===== src/rtl/cpu_pkg.sv =====
// cpu_pkg: shared constants and types for the 4-bit CPU sequencer.
//   - default opcode / address widths
//   - opcode encodings OP_NOP..OP_HLT
//   - ALU operation encodings
//   - FSM state encoding (state_e)
//   - strobe bundle (ctrl_t) produced by instr_decoder
package cpu_pkg;

    localparam int unsigned CPU_OPC_W   = 4;
    localparam int unsigned CPU_ADDR_W  = 4;
    localparam int unsigned CPU_STATE_W = 3;
    localparam int unsigned CPU_ALU_W   = 2;

    localparam logic [CPU_OPC_W-1:0] OP_NOP = 4'h0;
    localparam logic [CPU_OPC_W-1:0] OP_LDI = 4'h1;
    localparam logic [CPU_OPC_W-1:0] OP_ADD = 4'h2;
    localparam logic [CPU_OPC_W-1:0] OP_SUB = 4'h3;
    localparam logic [CPU_OPC_W-1:0] OP_OUT = 4'h4;
    localparam logic [CPU_OPC_W-1:0] OP_JMP = 4'h5;
    localparam logic [CPU_OPC_W-1:0] OP_JZ  = 4'h6;
    localparam logic [CPU_OPC_W-1:0] OP_HLT = 4'hF;

    localparam logic [CPU_ALU_W-1:0] ALU_PASS = 2'b00;
    localparam logic [CPU_ALU_W-1:0] ALU_ADD  = 2'b01;
    localparam logic [CPU_ALU_W-1:0] ALU_SUB  = 2'b10;

    typedef enum logic [CPU_STATE_W-1:0] {
        ST_FETCH   = 3'd0,
        ST_DECODE  = 3'd1,
        ST_EXECUTE = 3'd2,
        ST_HALT    = 3'd3,
        ST_WAIT    = 3'd4
    } state_e;

    typedef struct packed {
        logic                 ir_load;
        logic                 pc_inc;
        logic                 pc_load;
        logic                 acc_load;
        logic                 out_load;
        logic [CPU_ALU_W-1:0] alu_op;
    } ctrl_t;

    localparam ctrl_t CTRL_IDLE = '0;

endpackage


===== src/rtl/instr_decoder.sv =====
// instr_decoder: combinational strobe decode from FSM state, opcode and zero flag.
// Ports:
//   state_i     current sequencer state
//   opcode_i    IR[7:4]
//   zero_flag_i accumulator == 0 (only consulted for JZ in EXECUTE)
//   ctrl_o      strobe bundle (ir_load, pc_inc, pc_load, acc_load, out_load, alu_op)
module instr_decoder
    import cpu_pkg::*;
(
    input  state_e               state_i,
    input  logic [CPU_OPC_W-1:0] opcode_i,
    input  logic                 zero_flag_i,
    output ctrl_t                ctrl_o
);

    always_comb begin
        ctrl_o = CTRL_IDLE;
        case (state_i)
            ST_FETCH: ctrl_o.ir_load = 1'b1;
            ST_EXECUTE: begin
                case (opcode_i)
                    OP_LDI: begin
                        ctrl_o.alu_op   = ALU_PASS;
                        ctrl_o.acc_load = 1'b1;
                        ctrl_o.pc_inc   = 1'b1;
                    end
                    OP_ADD: begin
                        ctrl_o.alu_op   = ALU_ADD;
                        ctrl_o.acc_load = 1'b1;
                        ctrl_o.pc_inc   = 1'b1;
                    end
                    OP_SUB: begin
                        ctrl_o.alu_op   = ALU_SUB;
                        ctrl_o.acc_load = 1'b1;
                        ctrl_o.pc_inc   = 1'b1;
                    end
                    OP_OUT: begin
                        ctrl_o.out_load = 1'b1;
                        ctrl_o.pc_inc   = 1'b1;
                    end
                    OP_JMP: ctrl_o.pc_load = 1'b1;
                    // Only path where an input reaches a strobe without a register
                    OP_JZ: begin
                        ctrl_o.pc_load = zero_flag_i;
                        ctrl_o.pc_inc  = ~zero_flag_i;
                    end
                    // PC freezes on the HLT address
                    OP_HLT: ;
                    // NOP and the unassigned opcodes just advance
                    default: ctrl_o.pc_inc = 1'b1;
                endcase
            end
            default: ;
        endcase
    end

endmodule


===== src/rtl/control_unit.sv =====
// control_unit: FETCH/DECODE/EXECUTE sequencer for the 4-bit CPU.
// Owns the instruction register and the FSM; strobes come from instr_decoder.
// Ports:
//   clk, reset_n   rising-edge clock, async active-low reset
//   instr          ROM data at the current PC
//   zero_flag      accumulator == 0
//   step           single-step release (only with CTRL_STEP_EN)
//   ir_load, pc_inc, pc_load, acc_load, out_load   single-cycle strobes
//   operand        IR[3:0]: jump target and immediate
//   alu_op         00 PASS, 01 ADD, 10 SUB
//   halted, state  status / debug
// Build option: define CTRL_STEP_EN to add the step input and the WAIT state.
module control_unit
    import cpu_pkg::*;
#(
    parameter int unsigned OPC_W  = CPU_OPC_W,
    parameter int unsigned ADDR_W = CPU_ADDR_W
) (
    input  logic                   clk,
    input  logic                   reset_n,
    input  logic [OPC_W+ADDR_W-1:0] instr,
    input  logic                   zero_flag,
`ifdef CTRL_STEP_EN
    input  logic                   step,
`endif
    output logic                   ir_load,
    output logic                   pc_inc,
    output logic                   pc_load,
    output logic [ADDR_W-1:0]      operand,
    output logic [CPU_ALU_W-1:0]   alu_op,
    output logic                   acc_load,
    output logic                   out_load,
    output logic                   halted,
    output logic [CPU_STATE_W-1:0] state
);

    localparam int unsigned IR_W = OPC_W + ADDR_W;

    state_e          state_q, state_d;
    logic [IR_W-1:0] ir_q, ir_d;
    ctrl_t           ctrl;

    // Next state and IR capture
    always_comb begin
        state_d = state_q;
        ir_d    = ir_q;
        case (state_q)
            ST_FETCH: begin
                ir_d    = instr;
                state_d = ST_DECODE;
            end
            ST_DECODE: state_d = ST_EXECUTE;
            ST_EXECUTE: begin
                if (ir_q[IR_W-1 -: OPC_W] == OPC_W'(OP_HLT)) begin
                    state_d = ST_HALT;
                end else begin
`ifdef CTRL_STEP_EN
                    state_d = ST_WAIT;
`else
                    state_d = ST_FETCH;
`endif
                end
            end
            ST_HALT: state_d = ST_HALT;
`ifdef CTRL_STEP_EN
            ST_WAIT: begin
                if (step) begin
                    state_d = ST_FETCH;
                end
            end
`endif
            default: state_d = ST_FETCH;
        endcase
    end

    // State and IR registers
    always_ff @(posedge clk or negedge reset_n) begin
        if (!reset_n) begin
            state_q <= ST_FETCH;
            ir_q    <= '0;
        end else begin
            state_q <= state_d;
            ir_q    <= ir_d;
        end
    end

    instr_decoder u_instr_decoder (
        .state_i     (state_q),
        .opcode_i    (CPU_OPC_W'(ir_q[IR_W-1 -: OPC_W])),
        .zero_flag_i (zero_flag),
        .ctrl_o      (ctrl)
    );

    // Reset parks the FSM in FETCH; hold the capture strobe low until release
    assign ir_load  = ctrl.ir_load & reset_n;
    assign pc_inc   = ctrl.pc_inc;
    assign pc_load  = ctrl.pc_load;
    assign acc_load = ctrl.acc_load;
    assign out_load = ctrl.out_load;
    assign alu_op   = ctrl.alu_op;
    assign operand  = ir_q[ADDR_W-1:0];
    assign halted   = (state_q == ST_HALT);
    assign state    = state_q;

endmodule


===== config.mk =====
export PLATFORM = ihp-sg13g2
export DESIGN_NAME = control_unit
export DESIGN_NICKNAME = d
export VERILOG_FILES = /design/src/rtl/cpu_pkg.sv /design/src/rtl/instr_decoder.sv /design/src/rtl/control_unit.sv
export SDC_FILE = /design/constraint.sdc
export NUM_CORES = 1
export LEC_CHECK = 0
export BUFFER_PORTS_ARGS = -buffer_cell sg13g2_buf_2
export CAP_MARGIN = 20
export CORE_AREA = 22 22 85 88
export CTS_CLUSTER_SIZE = 7
export DETAILED_ROUTE_END_ITERATION = 10
export DIE_AREA = 0 0 107 110
export PLACE_DENSITY = 0.47
export SLEW_MARGIN = 20
export SYNTH_ARGS = -nofsm -noshare
export SYNTH_HDL_FRONTEND = slang
export SYNTH_SLANG_ARGS = --single-unit

===== constraint.sdc =====
create_clock -name clk -period 0.8 [get_ports clk]
set_input_delay 0.08 -clock clk [delete_from_list [all_inputs] [get_ports clk]]
set_output_delay 0.08 -clock clk [all_outputs]
set_load 0.02 [all_outputs]

==> After elaboration in Yosys (flattened, before gate mapping) <==
Cells that the tools add are included.
{ "totals": {"n_memories": 0, "regBits": 11, "input_bits": 11, "output_inout_bits": 15, "romBits": 0, "mem_bits_rw": 0, "latchBits": 0, "word_cells": 26} }
{ "op_classes": {"n_shift": 0, "n_reduce_logical": 3, "addsub": 0, "n_mul": 0, "n_mux": 9, "div_mod_pow": 0, "magnitude_cmp": 0, "bitwise_logic": 2, "n_eq_ne": 10} }
{ "ops": {"columns": ["op", "n"], "rows": [
  ["$eq A4 B3 Y1 const B", 3],
  ["$eq A4 B2 Y1 const B", 2],
  ["$pmux W2 S4", 1],
  ["$eq A3 B2 Y1 const B", 2],
  ["$mux W6", 1],
  ["$eq A4 B1 Y1 const B", 1],
  ["$eq A4 B4 Y1 const B", 1],
  ["$pmux W1 S2", 2],
  ["$pmux W2 S2", 1],
  ["$eq A3 B1 Y1 const B", 1],
  ["$logic_not A3 Y1", 1],
  ["$mux W1", 3],
  ["$reduce_or A3 Y1", 1],
  ["$mux W2", 1],
  ["$reduce_or A2 Y1", 1],
  ["$and A1 B1 Y1", 1],
  ["$not A1 Y1", 1]
]} }

==> Longest topological paths before layout <==
Gate-level depths: netlist of run 1.
{ "depth": {"ltp_word": 4, "mapped_depth": 4, "mapped_depth_nobuf": 3} }

==> By module <==
Synthesis of run 1 repeated with hierarchy kept, for this count alone.
{ "unflattened": {"cells_unflattened": 55, "hier_area_um2": 961.6} }
{ "by_module_without_submodules": {"columns": ["mod", "n_inst", "cells_each", "area_per_inst_um2"], "rows": [
  ["control_unit", 1, 34, 763.9],
  ["instr_decoder", 1, 21, 197.8]
]} }

==> Worst setup path before layout of run 1 <==
No wires, ideal clock.
{ "synth_path": {"kind": "reg2out", "from": "register state_q[1] (netlist: state[1])", "to": "output out_load", "setup_slack_ns": -0.020, "path_stages_with_launch": 4, "arrival_ns": 0.740, "path_buffers": 0, "path_cell_list": "dfrbpq_1 nor2b_2 nand2_1 nor3_1"} }
{ "synth_via": {"elab_chain_cells": 2} }
{ "synth_lines": {"columns": ["element", "line", "source"], "rows": [
  ["start, declared", "control_unit.sv:39", "state_e state_q, state_d;"],
  ["start signal, assigned", "control_unit.sv:82", "state_q <= state_d;"],
  ["$eq A3 B2 Y1", "instr_decoder.sv:18", "case (state_i)"],
  ["$mux W6", "instr_decoder.sv:18", null],
  ["end, declared", "control_unit.sv:32", "output logic out_load,"]
]} }
Every way passes these cells.

==> Final worst setup path of run 1 <==
{ "layout_path": {"from": "register state_q[1] (netlist: state[1])", "to": "output alu_op[0]"} }
{ "layout_via": {"elab_chain_cells": 2} }
{ "layout_lines": {"columns": ["element", "line", "source"], "rows": [
  ["$eq A3 B2 Y1", "instr_decoder.sv:18", null],
  ["$mux W6", "instr_decoder.sv:18", null],
  ["end, declared", "control_unit.sv:30", "output logic [CPU_ALU_W-1:0] alu_op,"]
]} }
Every way passes these cells.

==> flow_summary.toml, run 1 <==
[run_status]
run_status = "finished, violations left"
violations = "negative setup slack"

[power_and_ir_drop]
p_sw_uw = 703
vdd.ir_drop.worst_v = 0.00745
p_leak_uw = 0.179
combPwrFrac = 0.422
swShare = 0.302
powerDensity_nw_per_um2 = 1870
p_total_uw = 2330
pwr-share-clk = 0.074
pwr-share-seq = 0.504
internal_power_uw = 1630

[synthesis]
synthCells = 53
ys_ff_latch = 10
synth_top_area_share = 0.526
synth_compound_area_frac = 0.0721
yosys.area.top_type = "dfrbpq_1"
synth_fp_nets = 64
synth-simple-area-share = 0.179
synthMuxAreaShare = 0.117
ys.warnings.count = 1
synth_area_per_cell_um2 = 17.6
yosysSeqAreaShare = 0.526
synth_comb_area_leader = "simple AND/OR/NAND/NOR gates"
synthTopCellsByArea = "dfrbpq_1 53%, mux2_1 12%, buf_1 5.5%"
ys_types = 19
syn_area_um2 = 931
synthXorXnorAreaFrac = 0

[layout]
drive_above_1_share = 0.542
post-route-util = 0.309
nNetsFinal = 96
instances_no_fill = 83
final_cell_mix = "29 x buf_2, 8 x buf_1, 6 x mux2_1, 5 x dfrbpq_1, 5 x dfrbpq_2"
antenna_cells = 0
fillers = 284
syn2layout_area_growth_pct = 34.1
mostFrequentLayoutCell = "buf_2"

[grt]
antenna_found_initial = 0
overflow = 0
grt_use_total = 0.0240
grt_max_degree = 9
grt_pass1_wl_um = 2920
grt_pass1_vias = 487

[worst_setup_path]
cp.required_ps = 720
endpoint_kind = "primary output"
slowest_stage = "dfrbpq_2"
r2r-start = "state[1]"
worst_path_largest_cell_delay_ps = 200
start_kind = "flip-flop"
arrival_ps = 800
crit_fanout = 4
crit_buf_inv = 1
worst-setup-path-type = "reg -> out"
cp_top_family = "simple AND/OR/NAND/NOR gates"
startpoint = "state[1]"
crit_chain = "nor2b_2 -> nand2_2 -> nor3_2 -> buf_2"

[clock_network]
numCtsBuffers = 3
cts_buffer_depth = 2
clkTransAtPathRegs_ps = 60
holdBufCountCts = 0
htree_levels = 1
cts_tree = "done"
root_buffer = "buf_2"
clk_latency_ps = 160
clock-sinks = 10

[timing]
fmax_mhz = 1140
timing.final.ws_setup_ps = -79.8
min_period_over_period = 1.10
slew_viol_final = 0
fin_worst_skew_ps = 5.88
hold_ws_ps = 84.2
setup_viol = 7
min_period_ps = 880
finalHoldViolations = 0
slew_headroom = 0.949
fanout_violations = 0
tightest_slew_ps = 128
rsz0062_at_grt = "yes"

[placement]
placed_cells = 75
io_buffers = 24
place_ws_ps = 83.1
hpwl_um = 1640
place_congestion = 0.501

[route]
metal3_length_um = 1020
routed-wl-metal4_um = 0
drc = 0
wl_um = 2000
via_per_inst = 5.02
drt_iter0_markers = 7
ant_nets = 0
wl_per_cell_um = 24.1
dr_total_vias = 417
drt-metal2-wl_um = 975
first_pass_iters = 3

[floorplan]
dieArea_um2 = 11800
initial_core_util = 0.230
ios = 26
core_um2 = 4040
die_y_um = 110
n_tap_cell = 0
die_w_um = 107
placementRows = 17

[job]
cap_violations = 0

[min_path]
hp-class = "in -> reg"
worstHoldStart = "instr[4]"
cells in the mapped netlist:
library cell / count
nor2_2: 1
nor3_1: 3
a21oi_1: 3
dfrbpq_1: 10
nand3b_1: 1
nand4_1: 1
nand2_1: 4
o21ai_1: 3
nor2b_1: 3
a21o_1: 1
tielo: 1
mux2_1: 6
nor2_1: 1
inv_1: 3
and2_1: 2
nand2_2: 1
buf_1: 7
buf_8: 1
nor2b_2: 1
per-stage QoR:
step	TNS (ps)	instance area (µm²)
2_1_floorplan	0	938
3_3_place_gp	0	1140
3_5_place_dp	0	1140
4_1_cts	-404	1210
5_1_grt	-851	1250
6_report	-402	1250
worst min-delay path: cells and delay by family:
kind	cells	cell delay, ps
simple gates	1	30
compound gates	1	40
buf+inv	1	60
power by group through the flow:
stage | Sequential (µW) | Combinational (µW) | Clock (µW)
floorplan | 1170 | 596 | 0
global placement | 1160 | 892 | 0
detailed placement | 1160 | 905 | 0
CTS | 1180 | 950 | 181
global route | 1200 | 1080 | 195
finish | 1180 | 984 | 172
registers in the layout, indices dropped and copies added, names as in the netlist:
| register | count |
|---|---|
| state | 2 |
| ir_q | 8 |
metal layers:
| metal | up-vias | track usage | part of all wire |
|---|---|---|---|
| Metal5 | - | 0 | 0 |
| Metal4 | 0 | 0 | 0 |
| Metal3 | 0 | 0.0414 | 0.51 |
| Metal2 | 182 | 0.0560 | 0.49 |
| Metal1 | 235 | - | - |
layout make-up:
| type | count | area, µm² | area share |
|---|---|---|---|
| Clock buffer | 3 | 27.2 | 0.0218 |
| Inverter | 3 | 16.3 | 0.0131 |
| Multi-Input combinational cell | 31 | 381 | 0.305 |
| Sequential cell | 10 | 499 | 0.400 |
| Tie cell | 1 | 7.26 | 0.00581 |
| Timing Repair Buffer | 35 | 318 | 0.254 |
path summary, 6_finish.rpt:
| check | end | slack, ps | cells past startpoint |
|---|---|---|---|
| max in group asynchronous | ir_q[0] | 450 | 2 |
| max reg2reg | ir_q[7] | 40 | 4 |
| min reg2reg | ir_q[3] | 320 | 1 |
| min in group asynchronous | state[0] | 160 | 1 |
| min | ir_q[4] | 80 | 3 |
| max | alu_op[0] | -80 | 4 |
cell families (layout without fill, tap and decap cells):
logic type / count (synthesis) / count (layout)
flip-flops: 10 / 10
other: 1 / 1
AO/OA/AOI/OAI: 7 / 7
multiplexers: 6 / 6
AND/OR/NAND/NOR: 18 / 18
buffers and inverters: 11 / 41
repair_timing:
| item | 4_1_cts | 5_1_grt |
|---|---|---|
| setup endpoints to repair | 7 | 9 |
| pin swaps | 4 | 3 |
| setup buffers | 3 | 3 |
| gates resized for setup | 9 | 4 |
(Power assumes the default switching activity.)
==> run 2, diff against run 1 <==
GPL_TIMING_DRIVEN = 0   (was default)
SKIP_LAST_GASP = 1   (was default)
==> run 2 against run 1 <==
The run still ends with negative setup slack unresolved. Fmax decreased by 5.4%. Setup slack got worse by 50 ps. First-iteration DRC count increased by 130%. Clock-buffer cell count unchanged. Sequential cell count unchanged. Combinational power increased by 31%. Utilization increased by 5.6 points. Sequential share of layout area decreased by 6.3 points. Design area increased by 18%. Register-to-register slack got worse by 130 ps. Global-route usage increased by 0.19 points. Die area unchanged. Critical endpoint is now out_load.
==> flow_summary.toml, run 2 (synthesized netlist as in run 1, its figures left out) <==
[run_status]
run_status = "finished, violations left"
violations = "negative setup slack"

[timing]
tightest_slew_ps = 221
fanout_violations = 0
fmax_mhz = 1080
min_period_ps = 930
fin_worst_skew_ps = 3.72
setup_viol = 11
rsz0062_at_grt = "yes"
min_period_over_period = 1.16
setup_tns_ps = -896
slew_viol_final = 0
slew_headroom = 0.912
finalHoldViolations = 0
timing.final.ws_setup_ps = -130

[grt]
antenna_found_initial = 0
grt_use_total = 0.0259
grt_pass1_wl_um = 3130
grt_pass1_vias = 493
overflow = 0
grt_max_degree = 9

[route]
via_per_inst = 4.61
dr_total_vias = 452
wl_per_cell_um = 22.2
first_pass_iters = 2
drc = 0
wl_um = 2170
drt_iter0_markers = 16
ant_nets = 0

[power_and_ir_drop]
pwr-share-clk = 0.065
p_total_uw = 2640
swShare = 0.298
p_leak_uw = 0.169
internal_power_uw = 1850
combPwrFrac = 0.491
vdd.ir_drop.worst_v = 0.0109
pwr-share-seq = 0.444
p_sw_uw = 787
powerDensity_nw_per_um2 = 1790

[clock_network]
htree_levels = 1
numCtsBuffers = 3
clock-sinks = 10
cts_buffer_depth = 2
clkTransAtPathRegs_ps = 60
cts_tree = "done"
root_buffer = "buf_2"
clk_latency_ps = 160

[worst_setup_path]
cp.required_ps = 720
reg2reg_to = "ir_q[2]"
r2r-start = "state[0]"
crit_buf_inv = 2
worst-setup-path-type = "reg -> out"
worst_path_largest_cell_delay_ps = 210
endpoint_kind = "primary output"
cp_top_family = "simple AND/OR/NAND/NOR gates"
arrival_ps = 850
crit_fanout = 3
rr_worst_depth = 5
start_kind = "flip-flop"
crit_chain = "nor2b_2 -> buf_1 -> nand2_2 -> nor3_2 -> buf_2"
rrSetupSlack_ps = -90
slowest_stage = "dfrbpq_2"

[job]
cap_violations = 0

[layout]
nNetsFinal = 111
multi_input_area_um2 = 386
drive_above_1_share = 0.469
syn2layout_area_growth_pct = 58.5
regArea_um2 = 497
stdcell_area_um2 = 1480
largest_reg_flops = 8
antenna_cells = 0
fillers = 278
regMostFlops = "ir_q"
final_cell_mix = "23 x buf_1, 23 x buf_2, 6 x buf_8, 6 x mux2_1, 6 x dfrbpq_1"

[floorplan]
n_tap_cell = 0
placementRows = 17
die_w_um = 107
die_y_um = 110
initial_core_util = 0.230
ios = 26
core_um2 = 4040
dieArea_um2 = 11800

[placement]
hpwl_um = 1630
dpl_cell_area_um2 = 1170
io_buffers = 24
place_congestion = 0.500

[min_path]
holdPathStages = 3
worstHoldStart = "instr[4]"
hp-class = "in -> reg"
holdPathEnd = "ir_q[4]"
run 2: cell count changes in the layout (fill, tap and decap cells not counted), sizes merged:
cell / before / now
buf: 38 / 53
run 2: layout make-up:
type	count	share of cell area
tie	1	0.00492
buffer	6	0.0406
clock buffer	3	0.0185
inverter	3	0.0148
sequential	10	0.337
timing repair buffer	44	0.322
multi-input combinational	31	0.262
run 2: worst max-delay path by stage:
stage	from	end	cells after the start
floorplan	state[1]	alu_op[0]	4
global placement	state[1]	alu_op[1]	5
detailed placement	state[1]	ir_q[2]	4
CTS	state[0]	ir_load	5
global route	state[1]	out_load	5
finish	state[1]	out_load	5
run 2: what timing repair did:
action / 4_1_cts / 5_1_grt
gates resized for setup: 17 / 5
hold buffers: 0 / 0
pin swaps: 2 / 2
setup buffers: 9 / 9
setup endpoints to repair: 12 / 8
run 2: per-layer routing:
layer / part of all wire / track usage / vias up / routed length [µm]
Metal5: 0 / 0 / - / 0
Metal4: 0 / 0 / 0 / 0
Metal3: 0.45 / 0.0411 / 0 / 973
Metal2: 0.55 / 0.0650 / 185 / 1200
Metal1: - / - / 267 / -
run 2: power by group through the flow:
stage | clock (µW) | combinational (µW) | sequential (µW)
6_report | 173 | 1290 | 1170
5_1_grt | 200 | 1410 | 1200
4_1_cts | 182 | 1130 | 1160
3_5_place_dp | 0 | 908 | 1170
3_3_place_gp | 0 | 889 | 1160
2_1_floorplan | 0 | 596 | 1170
run 2: stage by stage:
stage                     setup WS [ps]  utilization  hold slack [ps]  cells
after floorplan                    21.0            -              176     53
after global placement            -3.33        0.286              245     77
after detailed placement           -146        0.290              246     79
after CTS                          -113        0.337             74.1     89
after global routing               -189        0.365             89.7     98
final                              -130        0.365             78.7     98
run 2: worst reg2reg max path: cells and delay by family, from the launching register on:
family / cells / stage delay (ps)
flip-flops: 1 / 210
buffers and inverters: 3 / 290
AND/OR/NAND/NOR: 1 / 80
multiplexers: 1 / 190
==> run 3, diff against run 2 <==
CTS_BUF_LIST = sg13g2_buf_4 sg13g2_buf_8   (was default)
==> run 3 against run 2 <==
The flow still finishes with violations (negative setup slack). Wire length decreased by 1.7%. Via count fell by 2.0%. Sequential cell count unchanged. Global-route usage did not move. Hold slack worse by 6.0 ps. Die area is the same. Combinational power fell by 3%. Clock power increased by 38%. Critical path type unchanged.
==> flow_summary.toml, run 3 (synthesized netlist as in run 1, its figures left out) <==
[run_status]
run_status = "finished, violations left"
violations = "negative setup slack"

[layout]
drive_above_1_share = 0.469
nNetsFinal = 111
mostFrequentLayoutCell = "buf_1"
largest_reg_flops = 8
final_cell_mix = "23 x buf_1, 21 x buf_2, 6 x mux2_1, 6 x dfrbpq_1, 5 x buf_8"
regMostFlops = "ir_q"
post-route-util = 0.366
antenna_cells = 0
syn2layout_area_growth_pct = 58.7
fillers = 271

[timing]
min_period_over_period = 1.13
fanout_violations = 0
fin_worst_skew_ps = 1.87
slew_viol_final = 0
setup_tns_ps = -836
fmax_mhz = 1110
finalHoldViolations = 0
slew_headroom = 0.911
min_period_ps = 903
tightest_slew_ps = 223
setup_viol = 11
rsz0062_at_grt = "yes"
timing.final.ws_setup_ps = -103

[power_and_ir_drop]
p_leak_uw = 0.170
vdd.ir_drop.worst_v = 0.00660
internal_power_uw = 1880
swShare = 0.294
p_total_uw = 2670
combPwrFrac = 0.470
pwr-share-clk = 0.090
powerDensity_nw_per_um2 = 1800
p_sw_uw = 784
pwr-share-seq = 0.440

[worst_setup_path]
crit_fanout = 3
rrSetupSlack_ps = -90
cp.required_ps = 720
endpoint_kind = "primary output"
startpoint = "state[1]"
worst-setup-path-type = "reg -> out"
start_kind = "flip-flop"
r2r-start = "state[0]"
arrival_ps = 820
rr_worst_depth = 5
cp-endpoint = "acc_load"
reg2reg_to = "ir_q[2]"

[min_path]
hp-class = "in -> reg"

[placement]
place_congestion = 0.500
io_buffers = 24
place_ws_ps = -146
hpwl_um = 1630

[floorplan]
core_um2 = 4040
die_w_um = 107
placementRows = 17
initial_core_util = 0.230
dieArea_um2 = 11800
n_tap_cell = 0
die_y_um = 110
ios = 26

[route]
metal3_length_um = 976
wl_um = 2140
drc = 0
first_pass_iters = 2
routed-wl-metal4_um = 0
drt-metal2-wl_um = 1160
drt_iter0_markers = 8
wl_per_cell_um = 21.8
maxUsedRoutingLayer = "Metal3"
ant_nets = 0
dr_total_vias = 443
via_per_inst = 4.52

[clock_network]
cts_buffer_depth = 2
clk_latency_ps = 160
clkTransAtPathRegs_ps = 40
root_buffer = "buf_4"
htree_levels = 1
cts_tree = "done"
numCtsBuffers = 3
clock-sinks = 10

[grt]
grt_pass1_vias = 489
grt_pass1_wl_um = 3120
grt_use_total = 0.0259
antenna_found_initial = 0
grt_max_degree = 9
overflow = 0

[job]
cap_violations = 0
-- run 3: cell count changes in the layout (fill, tap and decap cells not counted) --
cell,change
buf_2,-2
buf_8,-1
buf_4,+3
-- run 3: timing repair --
action | in CTS | in global routing
resized for setup | 17 | 4
setup buffers | 8 | 10
pin swaps | 2 | 3
endpoints found under the setup margin | 12 | 8
hold buffers | 0 | 0
-- run 3: worst min path at each step --
stage / start / to / slack [ps] / depth (start not counted)
6_report: instr[4] / ir_q[4] / 70 / 3
5_1_grt: reset_n / state[1] / 90 / 1
4_1_cts: instr[4] / ir_q[4] / 70 / 3
3_5_place_dp: instr[4] / ir_q[4] / 250 / 3
3_3_place_gp: instr[4] / ir_q[4] / 250 / 3
2_1_floorplan: reset_n / ir_q[0] / 180 / 0
-- run 3: area by class of cell --
type | count | area [µm²] | share of cell area
plain buffers | 6 | 59.9 | 0.0405
clock buffers | 3 | 43.5 | 0.0295
inverters | 3 | 21.8 | 0.0147
multi-input cells | 31 | 386 | 0.262
flip-flops and latches | 10 | 497 | 0.337
tie cells | 1 | 7.26 | 0.00491
repair buffers | 44 | 461 | 0.312
-- run 3: power groups by stage --
stage / registers [µW] / clock network (µW) / logic (µW)
after floorplan: 1170 / 0 / 596
after global placement: 1160 / 0 / 889
after detailed placement: 1170 / 0 / 908
after CTS: 1170 / 249 / 1120
after global routing: 1200 / 267 / 1360
final: 1170 / 239 / 1250
-- run 3: worst max-delay path, stage by stage, from the launching register on --
cell and delay [ps]:
dfrbpq_2 200, nor2b_2 130, nand2_2 80, buf_1 90
a21oi_2 70, buf_8 90
-- run 3: per-layer routing --
metal	up-vias	track usage
Metal4	0	0
Metal3	0	0.0414
Metal2	175	0.0645
Metal1	268	-
Metal5	-	0
-- run 3: metrics by stage --
stage | instances | cell area (µm²) | hold slack (ps)
3_5_place_dp | 79 | 1170 | 246
3_3_place_gp | 77 | 1160 | 245
4_1_cts | 88 | 1370 | 70.9
2_1_floorplan | 53 | 938 | 176
5_1_grt | 98 | 1480 | 92.3
6_report | 98 | 1480 | 72.7
